### src/rtl/audio_sample_pacer.sv
// Paces buffered audio bytes out at one sample per CLK_DIV clocks.
// Bytes are primed into a circular FIFO until half full, then played until it runs dry.
module audio_sample_pacer #(
  parameter int          CLK_DIV    = 12500,
  parameter int          DEPTH_LOG2 = 6,
  parameter logic [7:0]  MIDSCALE   = 8'h80
) (
  input  logic                  clk,
  input  logic                  resetn,
  input  logic [7:0]            in_data,
  input  logic                  in_valid,
  input  logic                  clear_flags,
  output logic [7:0]            sample_out,
  output logic                  sample_strobe,
  output logic                  playing,
  output logic [DEPTH_LOG2:0]   fill_level,
  output logic                  overflow,
  output logic                  underrun
);

  localparam int DEPTH = 1 << DEPTH_LOG2;
  localparam int CNT_W = (CLK_DIV > 1) ? $clog2(CLK_DIV) : 1;
  localparam logic [CNT_W-1:0]      TICK_VAL = CNT_W'(CLK_DIV - 1);
  localparam logic [CNT_W-1:0]      CNT_ONE  = CNT_W'(1);
  localparam logic [DEPTH_LOG2-1:0] PTR_ONE  = DEPTH_LOG2'(1);
  localparam logic [DEPTH_LOG2:0]   FILL_ONE = {{DEPTH_LOG2{1'b0}}, 1'b1};
  localparam logic [DEPTH_LOG2:0]   FULL_LVL = {1'b1, {DEPTH_LOG2{1'b0}}};
  localparam logic [DEPTH_LOG2:0]   HALF_LVL = {2'b01, {(DEPTH_LOG2-1){1'b0}}};

  // The state bit is observable directly on the playing output.
  typedef enum logic {
    PRIME = 1'b0,
    PLAY  = 1'b1
  } state_t;

  state_t                state_q, state_d;
  logic [CNT_W-1:0]      cnt_q, cnt_d;
  logic [DEPTH_LOG2-1:0] wr_ptr_q, wr_ptr_d;
  logic [DEPTH_LOG2-1:0] rd_ptr_q, rd_ptr_d;
  logic [DEPTH_LOG2:0]   fill_q, fill_d;
  logic [7:0]            sample_q, sample_d;
  logic                  strobe_q, strobe_d;
  logic                  ovf_q, ovf_d;
  logic                  unr_q, unr_d;
  logic [7:0]            mem_q [DEPTH];

  logic tick, full, empty, pop, starve, push, ovf_evt;

  always_comb begin
    tick    = (cnt_q == TICK_VAL);
    full    = (fill_q == FULL_LVL);
    empty   = (fill_q == '0);
    pop     = (state_q == PLAY) && tick && !empty;
    starve  = (state_q == PLAY) && tick && empty;
    // A push into a full FIFO still fits when the same edge pops the head.
    push    = in_valid && (!full || pop);
    ovf_evt = in_valid && full && !pop;

    cnt_d    = tick ? '0 : cnt_q + CNT_ONE;
    wr_ptr_d = push ? wr_ptr_q + PTR_ONE : wr_ptr_q;
    rd_ptr_d = pop  ? rd_ptr_q + PTR_ONE : rd_ptr_q;

    fill_d = fill_q;
    case ({push, pop})
      2'b10:   fill_d = fill_q + FILL_ONE;
      2'b01:   fill_d = fill_q - FILL_ONE;
      default: fill_d = fill_q;
    endcase

    state_d = state_q;
    case (state_q)
      PRIME:   if (fill_q >= HALF_LVL) state_d = PLAY;
      PLAY:    if (starve) state_d = PRIME;
      default: state_d = PRIME;
    endcase

    sample_d = sample_q;
    strobe_d = 1'b0;
    if (pop) begin
      sample_d = mem_q[rd_ptr_q];
      strobe_d = 1'b1;
    end else if (starve) begin
      sample_d = MIDSCALE;
      strobe_d = 1'b1;
    end

    // A flag event in the same cycle as clear_flags wins over the clear.
    ovf_d = ovf_evt | (ovf_q & ~clear_flags);
    unr_d = starve  | (unr_q & ~clear_flags);
  end

  always_ff @(posedge clk) begin
    if (!resetn) begin
      state_q  <= PRIME;
      cnt_q    <= '0;
      wr_ptr_q <= '0;
      rd_ptr_q <= '0;
      fill_q   <= '0;
      sample_q <= MIDSCALE;
      strobe_q <= 1'b0;
      ovf_q    <= 1'b0;
      unr_q    <= 1'b0;
    end else begin
      state_q  <= state_d;
      cnt_q    <= cnt_d;
      wr_ptr_q <= wr_ptr_d;
      rd_ptr_q <= rd_ptr_d;
      fill_q   <= fill_d;
      sample_q <= sample_d;
      strobe_q <= strobe_d;
      ovf_q    <= ovf_d;
      unr_q    <= unr_d;
    end
  end

  // Storage is never reset; pointers alone decide what is readable.
  always_ff @(posedge clk) begin
    if (resetn && push) mem_q[wr_ptr_q] <= in_data;
  end

  assign sample_out    = sample_q;
  assign sample_strobe = strobe_q;
  assign playing       = (state_q == PLAY);
  assign fill_level    = fill_q;
  assign overflow      = ovf_q;
  assign underrun      = unr_q;

endmodule

### config.mk
export PLATFORM = asap7
export DESIGN_NAME = audio_sample_pacer
export DESIGN_NICKNAME = d
export VERILOG_FILES = /design/src/rtl/audio_sample_pacer.sv
export SDC_FILE = /design/constraint.sdc
export NUM_CORES = 1
export LEC_CHECK = 0
export ABC_AREA = 1
export BUFFER_PORTS_ARGS = -buffer_cell BUFx2_ASAP7_75t_R
export CAP_MARGIN = 30
export CORE_UTILIZATION = 50
export CORNER = TC
export DETAILED_ROUTE_END_ITERATION = 10
export GPL_TIMING_DRIVEN = 0
export PLACE_DENSITY = 0.75
export SLEW_MARGIN = 10
export SYNTH_ARGS = -nofsm -noshare
export SYNTH_HDL_FRONTEND = slang
export SYNTH_SLANG_ARGS = --single-unit
### constraint.sdc
# times in ps, capacitances in fF
create_clock -name clk -period 900 [get_ports clk]
set_clock_uncertainty 10 [all_clocks]
set_input_delay 180 -clock clk [delete_from_list [all_inputs] [get_ports clk]]
set_output_delay 180 -clock clk [all_outputs]
set_load 3 [all_outputs]
==> impl.org, run 1 <==
** Setup path
- Type of destination of the critical path :: register
- Cell family with most CP delay :: simple AND/OR/NAND/NOR gates
- Biggest cell delay along the critical path :: 67 ps
- Required arrival time at the worst endpoint :: 967 ps
- Reg-to-reg endpoint :: mem_q[24][1]
- The worst setup path is launched from a register.
- Critical Path Fanout Max :: 10
- Among all stages on the critical path, the largest delay is contributed by DFFHQNx1_ASAP7_75t_R.
- The worst setup path is of the reg -> reg kind.
- FF-to-FF path depth :: 12
- Worst Path Buf+Inv :: 3
- The worst register-to-register path begins at cnt_q[0].
- Cell breakdown of the critical path :: NOR2x2, NAND2x2, INVx2, NAND2x2, NOR3x2, OAI21x1, NOR2x2, AND3x1, BUFx3, BUFx2, AO21x1, NAND2x1
- Data on the critical path arrives at its endpoint at 505 ps.
- The setup check on the worst reg-to-reg path leaves a slack of 462 ps.

** Timing
- In the finished design, the share of the clock period the worst path needs comes to 48.62%.
- Worst-margin pin slew :: 136.1 ps
- Max-Slew Margin vs Limit :: 57.48%
- Final slew viol count :: 0
- Static timing analysis puts the maximum clock frequency at 2.285 GHz.
- RSZ-0062 raised after global routing :: no
- The number of failing hold endpoints at the final stage came to 0.
- Final critical path time including I/O delays and setup :: 437.6 ps
- Final setup viols :: 0
- Aggregate negative setup slack :: 0 ps

** Pwr
- Summing internal, switching and leakage power gives 1.554 mW.
- Leak :: 473.5 nW
- VDD IR max :: 1508 uV
- Power Density :: 3422 mW/mm2

** Worst hold path
- Min-Delay Path Depth :: 2
- The worst hold path begins at mem_q[11][5].
- The worst hold path terminates at mem_q[11][5].
- The worst hold path belongs to the class reg -> reg.

** Logic synthesis
- Cells after synthesis :: 3559
- Average cell area after synthesis :: 0.1208 um2
- Combined area of all synthesized cells :: 429.9 um2
- For this run, the number of Yosys warnings is 1.
- The netlist uses 33 different library cells.
- After synthesis, the share of flip-flops with an asynchronous set or reset is 0%.
- The most used flip-flop cell after synthesis is DFFHQNx1_ASAP7_75t_R.
- The number of nets handed over by synthesis was 3572.
- Synthesis inferred 563 register bits.
- Sequential cells were found to cover 38.19% of the synthesized design area.

** Clock tree
- Number of CTS-inserted buffers :: 34
- Hold repair after CTS inserted 0 buffers.
- Number of resized instances in the post-cts repair step :: 0
- Clock latency on the worst-skew pair, taken at its later pin, is 99 ps.
- Clock slew at the register clock pins of the worst setup and hold paths :: 18 ps
- Sink count of the clock tree :: 563
- The H-tree generated during clock tree synthesis spans 2 levels.
- No sink is reached through more buffers than the 3 on the longest clock path.
- Number of buffers inserted by post-CTS setup repair :: 0
- Root Buffer Master :: BUFx8_ASAP7_75t_R
- TritonCTS built the clock tree.

** Floorplan
- Die outline area :: 981.0 um2
- From bottom edge to top edge, the die measures 31.32 um.
- For this design the top-level I/O count stands at 31.
- The floorplan step set the die width to 31.32 um.
- The core region is 853.5 um2.
- Cell row count :: 108
- The initial utilization of the core area, before any placement, comes to 50.37%.

** Place
- The congestion estimate from routability-driven global placement came to 0.6499.
- Number of buffer cells added on primary ports :: 21
- The HPWL after detailed placement is 9349 um.
- Number of placed instances, taps included :: 3851

** Drt
- Number of routed nets with antenna violations :: 0
- Summing over every cut layer, the via total after detailed routing is 34440.
- Number of detailed-routing iterations run before antenna repair :: 5
- Vias per cell :: 8.809
- DRC Markers :: 0
- Post-Route WL :: 13650 um
- Drt wl/cell :: 3.493 um
- The first routing iteration left 908 violations.

** Layout
- Fraction of final layout cells sized beyond drive strength 1 :: 19.87%
- For this run, the post-layout net count is 3629.
- Area added between synthesis and finish :: 5.671%
- The number of antenna diodes in the final layout is 0.
- The filler cells instantiated in the layout total 4571.
- For this run, the share of the core covered by cells in the final layout is 53.22%.
- The count of cells in the finished layout, fillers not included, comes to 3909.

** Global routing
- Aggregate global routing overflow :: 0
- The first global-routing pass estimated 18890 um of wire.
- Tot GR Track Use :: 16.28%
- Vias in the first global route :: 29300
- Maximum number of pins on one net before global-route repair :: 24

** Run status
- The flow ran to the end, and the final reports show no timing, DRC or antenna violations.

** Run
- The tool flagged a number of max-cap violations equal to 0.
[worst max-delay path by stage]
stage	start	end	slack, ps	cells after the start
floorplan	resetn	mem_q[15][5]	482	9
global placement	resetn	mem_q[24][0]	426	8
detailed placement	resetn	mem_q[24][0]	421	8
CTS	cnt_q[0]	mem_q[24][1]	467	12
global route	cnt_q[0]	mem_q[24][1]	444	12
finish	cnt_q[0]	mem_q[24][1]	462	12
[worst reg2reg max path: cells and delay by family, from the launching register on]
kind,cells,stage delay [ps]
buffers and inverters,3,108
and+or+nand+nor,7,156
DFF,1,67
AOI/OAI and AO/OA,2,79
[synthesized netlist by cell type (2+ instances only)]
cell type             count  area (um2)
NOR3x1_ASAP7_75t_R        3      0.4811
NAND2x1_ASAP7_75t_R     582       50.91
BUFx5_ASAP7_75t_R         2      0.2333
INVx3_ASAP7_75t_R         2      0.1458
AND2x2_ASAP7_75t_R      130       11.37
AND3x1_ASAP7_75t_R       56       4.899
DFFHQNx1_ASAP7_75t_R    563       164.2
NAND2x2_ASAP7_75t_R      12       1.750
OA22x2_ASAP7_75t_R        7       1.021
OAI22x1_ASAP7_75t_R      29       4.228
BUFx3_ASAP7_75t_R        24       2.100
BUFx6f_ASAP7_75t_R        8       1.166
AO31x2_ASAP7_75t_R        3      0.6998
NOR2x2_ASAP7_75t_R        3      0.4374
OR3x1_ASAP7_75t_R       454       39.72
AND4x1_ASAP7_75t_R        3      0.3062
OA21x2_ASAP7_75t_R       99       10.10
INVx1_ASAP7_75t_R        80       3.499
NOR2x1_ASAP7_75t_R       94       8.223
AO21x1_ASAP7_75t_R      869       76.02
BUFx2_ASAP7_75t_R       329       23.98
OAI21x1_ASAP7_75t_R     135       15.75
BUFx4_ASAP7_75t_R         3      0.3062
XOR2x2_ASAP7_75t_R        6      0.9623
NAND3x1_ASAP7_75t_R       7       1.123
AOI21x1_ASAP7_75t_R      39       4.549
INVx2_ASAP7_75t_R        11      0.6415
[through the flow]
| step | hold WS, ps | instance area, um2 | worst slack [ps] |
|---|---|---|---|
| floorplan | 51.79 | 429.9 | 482.4 |
| detailed placement | 53.09 | 439.3 | 420.8 |
| finish | 53.38 | 454.2 | 462.4 |
| global placement | 53.01 | 439.3 | 426.1 |
| global route | 54.08 | 454.2 | 444.3 |
| CTS | 53.64 | 454.2 | 467.5 |
[where the power goes]
part	switching [mW]	internal [mW]	leakage, nW
registers	0.0158	0.783	120
clock network	0.278	0.341	23.1
logic	0.0742	0.0611	330
[flip-flops by register name, summed over array words and instances, names as in the netlist, named ones only]
| name | count |
|---|---|
| overflow | 1 |
| sample_out | 8 |
| cnt_q | 14 |
| fill_level | 7 |
| mem_q | 512 |
| underrun | 1 |
| rd_ptr_q | 6 |
| wr_ptr_q | 6 |
| sample_strobe | 1 |
| playing | 1 |
[cell type report]
cell class	instances	area, um2	share of cell area, %
multi-input combinational	2536	233.4	51.37
sequential	563	164.2	36.14
timing repair buffer	21	1.531	0.3370
clock buffer	54	14.48	3.187
buffer	367	28.05	6.176
inverter	93	4.287	0.9437
clock inverter	4	0.4666	0.1027
tap	271	7.902	1.740
[metal layers]
layer	GRT usage [%]	part of all wire (%)	wire, um	vias to the layer above
M7	0	0.022	3	-
M6	0.3906	0.35	48	2
M5	4.370	4.0	542	25
M4	6.545	17	2310	401
M3	32.03	46	6313	3273
M2	36.57	32	4435	18640
M1	-	-	-	12100
[kinds of logic after synthesis]
family,Yosys count,synth area share [%]
flops,563,38.19
compound gates,1182,26.17
fa+ha+maj,1,0.04748
buf+inv,460,7.523
xor+xnor,6,0.2239
simple gates,1347,27.85
[layout by cell type (no fill, tap or decap), drive strengths merged, types with 3 or more instances in the layout]
| cell | n |
|---|---|
| BUF | 442 |
| OR3 | 454 |
| DFFHQN | 563 |
| NAND2 | 594 |
| NAND3 | 7 |
| XOR2 | 6 |
| AND2 | 130 |
| NOR2 | 97 |
| AND4 | 3 |
| AO21 | 869 |
| INV | 97 |
| OAI22 | 29 |
| OAI21 | 135 |
| AND3 | 57 |
| AO31 | 3 |
| AOI21 | 39 |
| NOR3 | 4 |
| OA21 | 99 |
| OA22 | 7 |
No activity file was read; power rests on OpenSTA's default activity.
==> run 2, diff against run 1 <==
PLACE_DENSITY = 0.77   (was 0.75)
clock period = 352 ps   (was 900 ps; I/O delays follow)
==> impl.org, run 2 (synthesis gave the netlist of run 1 again) <==
** Layout
- Non-filler cells, final :: 3979
- Commonest non-fill, non-tap cells in the layout :: 869 x AO21x1_ASAP7_75t_R, 577 x NAND2x1_ASAP7_75t_R, 561 x DFFHQNx1_ASAP7_75t_R, 454 x OR3x1_ASAP7_75t_R, 227 x BUFx2_ASAP7_75t_R
- The area growth from synthesis to layout is 9.107%.
- Number of flip-flops in the largest register :: 512
- Register name with the most flops :: mem_q
- Fraction of final layout cells sized beyond drive strength 1 :: 22.01%
- In the final design database the tool counted 3696 nets.
- Number of diodes :: 0
- Leaving out fill and tap cells, the most frequent cell in the layout is AO21x1_ASAP7_75t_R.

** Drt
- Initial DRC Count :: 869
- For this block, the routed nets add up to 13730 um of wire.
- After detailed routing, the average wire length per cell comes to 3.452 um.
- DRC Markers :: 0
- Number of detailed-routing iterations run before antenna repair :: 4
- In the routed layout, each cell is associated on average with a via count of 8.719.
- Once detail routing completed, the nets flagged for antenna violations numbered 0.
- Via total after detailed routing :: 34690

** Global routing
- Global routing finished with a remaining overflow of 0.
- Wire length of the first global-routing pass :: 18810 um
- Entering global routing, the biggest net connects 25 pins.
- Vias in the first global route :: 28940
- For this run, the total global-route usage over all layers was measured as 16.19%.

** Setup path
- Required arrival time at the worst endpoint :: 433 ps
- The critical path is of the reg -> reg type.
- STA classifies the critical path startpoint as a register.
- STA classifies the critical path endpoint as a register.
- Worst Path Arrival :: 449 ps
- Critical Path Fanout Max :: 8

** Timing
- After routing, the total negative slack on setup checks comes to -3316 ps.
- In the finished design, the share of the clock period the worst path needs comes to 104.7%.
- Setup slack on the critical path of the routed design comes to -16.46 ps.
- Setup repair after global routing could not meet its margin everywhere.
- For this run, the top clock speed supported by timing is 2.714 GHz.
- Final slew viol count :: 0
- Number of hold violations in the final report :: 0
- In this run the tightest slew margin relative to its limit is 59.29%.
- Worst-margin pin slew :: 130.3 ps
- Final setup viols :: 487
- Counting I/O delays and the setup requirement, the final critical path takes 368.5 ps.

** Pwr
- Power Density :: 8349 mW/mm2
- Net switching is 24.50% of the power.
- Sequential cells account for 52.0% of the total power.
- Clock Power Share :: 38.7%
- Per report_power, the combinational group accounts for 9.3% of the total.
- The worst-case IR drop observed on VDD is 6024 uV.
- Switching power :: 0.9594 mW
- Leak :: 514.7 nW
- Cell internal power was estimated by the tool at 2.956 mW.

** Floorplan
- Number of top-level design ports :: 31
- The die is 31.32 um tall.
- In this run the horizontal extent of the chip is 31.32 um.
- The initial utilization of the core area, before any placement, comes to 50.37%.
- Cell row count :: 108
- Die outline area :: 981.0 um2
- The core region is 853.5 um2.

** Run
- Count of max-cap constraint violations :: 0

** Clock tree
- The clock reaches the later pin of the worst-skew pair after 116 ps.
- CTS built an H-tree with a depth of 1.
- Largest buffer count on any clock path :: 3
- Clock tree from TritonCTS :: done
- Clock slew at the register clock pins of the worst setup and hold paths :: 19 ps
- Number of CTS-inserted buffers :: 31
- Root Buffer Master :: BUFx8_ASAP7_75t_R
- Sink count of the clock tree :: 563

** Place
- In this run, placement finished with an instance count of 3851.
- Number of buffer cells added on primary ports :: 21
- Routability-driven placement finished with a final weighted congestion of 0.6558.
- Pre-CTS WS :: -63.04 ps
- Post-DP HPWL :: 9324 um

** Run status
- The final reports fail on negative setup slack.
- Run status :: finished with violations

** Worst hold path
- The worst hold path belongs to the class in -> reg.
## run 2: cell count changes in the layout (fill, tap and decap cells not counted), moves of 7 or more
| cell | previous run | this run |
|---|---|---|
| AND3x1_ASAP7_75t_R | 56 | 48 |
| AND3x2_ASAP7_75t_R | 1 | 8 |
| BUFx6f_ASAP7_75t_R | 8 | 65 |
| BUFx2_ASAP7_75t_R | 355 | 227 |
| BUFx3_ASAP7_75t_R | 24 | 88 |
| BUFx4f_ASAP7_75t_R | 2 | 74 |
## run 2: layer usage
metal  share of wire (%)  vias up  routed length [um]  GRT usage, %
M7                     0        -                   0             0
M6                  0.17        0                  24        0.1729
M5                   3.2       29                 433         3.418
M4                    19      357                2558         7.640
M3                    47     3404                6392         31.99
M2                    31    18670                4325         36.11
M1                     -    12240                   -             -
## run 2: through the flow
stage | hold WS, ps | util (%) | power (mW) | area, um2
2_1_floorplan | 50.16 | - | 2.392 | 431.5
3_3_place_gp | 51.62 | 51.66 | 2.447 | 440.9
3_5_place_dp | 52.31 | 51.66 | 2.450 | 440.9
5_1_grt | 1.489 | 54.95 | 3.958 | 469.0
6_report | 5.561 | 54.95 | 3.916 | 469.0
4_1_cts | 1.742 | 54.39 | 3.894 | 464.2
## run 2: final timing paths
check,startpoint,cells past startpoint,slack [ps],to
setup reg to reg,cnt_q[0],13,-16,mem_q[23][2]
setup / recovery,cnt_q[0],13,-16,mem_q[23][2]
hold / removal,clear_flags,5,6,underrun
hold reg to reg,mem_q[17][1],2,52,mem_q[17][1]
## run 2: what timing repair did
item | in CTS | in global routing
hold buffers | 12 | 0
setup buffers | 34 | 14
pin swaps | 16 | 37
endpoints found under the setup margin | 540 | 507
hold endpoints to repair | 36 | 0
cloned | 5 | 5
gates resized for setup | 198 | 107
## run 2: layout make-up
type | count | area, um2
fill | 4413 | 384.4
multi-input combinational | 2536 | 234.1
sequential | 563 | 164.2
buffer | 367 | 35.66
clock buffer | 49 | 12.96
timing repair buffer | 90 | 8.150
tap | 271 | 7.902
inverter | 93 | 4.593
clock inverter | 9 | 1.400
timing repair inverter | 1 | 0.04374
## run 2: critical path, cell delays in order (launching register included)
cell                  delay, ps
DFFHQNx1_ASAP7_75t_R         63
NOR2x2_ASAP7_75t_R           22
NAND2x2_ASAP7_75t_R          14
INVx2_ASAP7_75t_R            12
NAND2x2_ASAP7_75t_R          11
NOR3x2_ASAP7_75t_R           14
OAI21x1_ASAP7_75t_R          18
NOR2x2_ASAP7_75t_R           24
AND3x1_ASAP7_75t_R           31
BUFx6f_ASAP7_75t_R           27
NAND2x2_ASAP7_75t_R          23
BUFx6f_ASAP7_75t_R           28
NAND2x1_ASAP7_75t_R          13
OA21x2_ASAP7_75t_R           23
## run 2: power groups by stage
stage                     sequential (mW)  clock (mW)  combinational [mW]
after floorplan                      2.10           0               0.293
after global placement               2.11           0               0.341
after detailed placement             2.11           0               0.343
after CTS                            2.04        1.50               0.357
after global routing                 2.04        1.55               0.373
final                                2.04        1.52               0.364
==> run 3, diff against run 2 <==
MAX_ROUTING_LAYER = M5   (was default)
RECOVER_POWER = 50   (was default)
==> impl.org, run 3 (synthesis gave the netlist of run 1 again) <==
** Run status
- The flow ran to the end, but the final reports show violations.
- The checks that failed: negative setup slack.

** Layout
- mem_q holds more flip-flops than any other register.
- Cells with a size suffix above 1 make up 22.44% of the layout.
- The register with the most flip-flops in the layout has 512 of them.
- Final design instance area without fill :: 472.4 um2
- Commonest non-fill, non-tap cells in the layout :: 869 x AO21x1_ASAP7_75t_R, 578 x NAND2x1_ASAP7_75t_R, 561 x DFFHQNx1_ASAP7_75t_R, 454 x OR3x1_ASAP7_75t_R, 231 x BUFx2_ASAP7_75t_R
- Area added between synthesis and finish :: 9.890%
- The library cell used most frequently in the layout, excluding fill and tap cells, is AO21x1_ASAP7_75t_R.
- Number of nets in the finished design :: 3709
- 0 antenna diodes ended up in the layout.

** Drt
- DR top layer :: M5
- Detailed routing inserted a total of 34710 vias.
- Number of detailed-routing iterations run before antenna repair :: 4
- After detailed routing, the average wire length per cell comes to 3.451 um.
- For this block, wires on M2 add up to 4414 um.
- The count of nets left with antenna violations once routing finished came out at 0.
- DRC Markers :: 0
- Initial DRC Count :: 959
- Vias per cell :: 8.695
- M3 wire length :: 6500 um
- M4 wire length :: 2509 um
- Post-Route WL :: 13780 um

** Timing
- Minimum setup slack in the final design :: -19.63 ps
- Headroom to the max-slew limit came out at 59.47%.
- Final critical path time including I/O delays and setup :: 371.6 ps
- The number of max-slew violations in the final report is 0.
- Setup total negative slack on the finished layout was measured at -4202 ps.
- The final critical path takes up 105.6% of the cycle.
- On the final layout, the worst hold slack is 5.693 ps.
- Timing would allow up to 2.691 GHz.
- Number of hold violations in the final report :: 0
- RSZ-0062 raised after global routing :: yes
- At the pin with the least slew margin, the transition time is 129.7 ps.
- Setup violations remaining at the end of the flow were counted as 484.

** Floorplan
- Die outline area :: 981.0 um2
- Starting density of the core :: 50.37%
- Core area :: 853.5 um2
- Cell row count :: 108
- During I/O placement, the number of pins put on the boundary was 31.
- Die span in y :: 31.32 um
- Die W :: 31.32 um

** Pwr
- The clock network accounts for 38.7% of the total power.
- Power spread over the standard cell area amounts to 8294 mW/mm2.
- Sequential share of power :: 52.0%
- The analysis attributes to cell leakage a power of 524.0 nW.
- Internal Dissipation :: 2.957 mW
- Of the total power, the share spent switching nets is 24.51%.
- VDD sags by at most 5836 uV.
- Switching power :: 0.9605 mW
- Share of total power in combinational logic :: 9.4%

** Clock tree
- The later pin in the worst-skew pair is clocked with a latency of 113 ps.
- After clock tree synthesis, the clock-pin slew on the worst setup and hold paths is 19 ps.
- Counting every sink on the clock net gives 563.
- Largest buffer count on any clock path :: 3
- CTS built an H-tree with a depth of 1.
- Root Buffer Master :: BUFx8_ASAP7_75t_R
- Buffers inserted during clock tree synthesis total 31.
- Clock tree from TritonCTS :: done

** Place
- Post-DP HPWL :: 9324 um
- Number of buffer cells added on primary ports :: 21
- The congestion estimate from routability-driven global placement came to 0.7450.
- Summing all placed instances gives a cell area of 440.9 um2.
- Pre-CTS WS :: -63.18 ps

** Setup path
- The worst setup path is captured at a register.
- The worst setup path is of the reg -> reg kind.
- For flop-to-flop paths, the worst setup slack is -20 ps.
- The signal on the critical path passes through BUFx6f, BUFx12f, BUFx12f, AO21x1, OAI22x1, OA21x2, OAI21x1, AO21x1, AOI21x1, OAI21x1, AOI21x1.
- Required arrival time at the worst endpoint :: 432 ps
- For the worst flop-to-flop path, the logic depth is 11.
- The slowest stage of the critical path is the DFFHQNx2_ASAP7_75t_R cell.
- Cell family with most CP delay :: compound AO/OA/AOI/OAI gates
- Biggest cell delay along the critical path :: 81 ps
- Kind of start point of the critical path :: register
- In this run the critical register-to-register path is captured at sample_out[6].
- Worst path depth :: 11
- Critical Path Fanout Max :: 10
- The number of buffers and inverters on the critical path is 3.
- Data arrives at the worst endpoint at 452 ps.

** Global routing
- Global routing used 21.07% of the available tracks across all layers.
- The first global-routing pass estimated 18820 um of wire.
- The via count of the first global-routing pass came to 28830.
- Global routing finished with a remaining overflow of 0.
- Maximum number of pins on one net before global-route repair :: 25

** Run
- Count of max-cap constraint violations :: 0

** Worst hold path
- Worst Hold Class :: in -> reg
- The startpoint identified for the worst hold timing path is in_valid.
- Hold Path End :: fill_level[1]
- Min-Delay Path Depth :: 4
-- run 3: cell types whose count changed in the layout (fill, tap and decap cells not counted), sizes merged --
cell  change
BUF      +12
INV       +1
-- run 3: how the worst max path moves through the flow --
stage               startpoint       endpoint  slack, ps
floorplan             cnt_q[0]   mem_q[23][0]        -13
finish                register  sample_out[6]        -20
CTS                   cnt_q[0]   mem_q[15][1]        -12
global route          cnt_q[0]   mem_q[53][5]        -27
global placement      cnt_q[6]   mem_q[15][1]        -60
detailed placement    cnt_q[5]   mem_q[15][1]        -63
-- run 3: power by group through the flow --
stage / Clock (mW) / Combinational [mW] / Sequential (mW)
finish: 1.52 / 0.366 / 2.04
global route: 1.55 / 0.375 / 2.04
CTS: 1.50 / 0.356 / 2.04
detailed placement: 0 / 0.343 / 2.11
global placement: 0 / 0.341 / 2.11
floorplan: 0 / 0.293 / 2.10
-- run 3: worst min-delay path, delay by kind of cell --
kind / cells / cell delay, ps
fa+ha+maj: 1 / 21
simple gates: 1 / 15
buf+inv: 1 / 23
compound gates: 1 / 12
-- run 3: cell type report --
| cell class | instances | area [um2] |
|---|---|---|
| plain buffers | 367 | 36.96 |
| clock buffers | 49 | 12.96 |
| clock inverters | 9 | 1.400 |
| fillers | 4374 | 381.1 |
| inverters | 93 | 4.724 |
| multi-input cells | 2536 | 234.5 |
| flip-flops and latches | 563 | 164.2 |
| well taps | 271 | 7.902 |
| repair buffers | 102 | 9.564 |
| repair inverters | 2 | 0.1604 |
-- run 3: timing repair --
item / CTS / global route
endpoints found under the setup margin: 540 / 507
pin swaps: 16 / 51
hold buffers: 12 / 0
endpoints found under the hold margin: 36 / 0
gates cloned: 4 / 10
resized for setup: 186 / 159
setup buffers: 34 / 23
-- run 3: stage by stage --
stage,cells,power [mW],utilization (%)
6_report,3992,3.918,55.35
5_1_grt,3992,3.959,55.35
4_1_cts,3959,3.893,54.33
3_5_place_dp,3851,2.450,51.66
3_3_place_gp,3851,2.447,51.66
2_1_floorplan,3559,2.392,-
-- run 3: per-layer routing --
layer / global-route usage, % / vias to the layer above
M2: 35.91 / 18800
M1: - / 12260
M3: 32.37 / 3352
M5: 2.922 / 0
M7: - / -
M6: - / 0
M4: 7.943 / 296
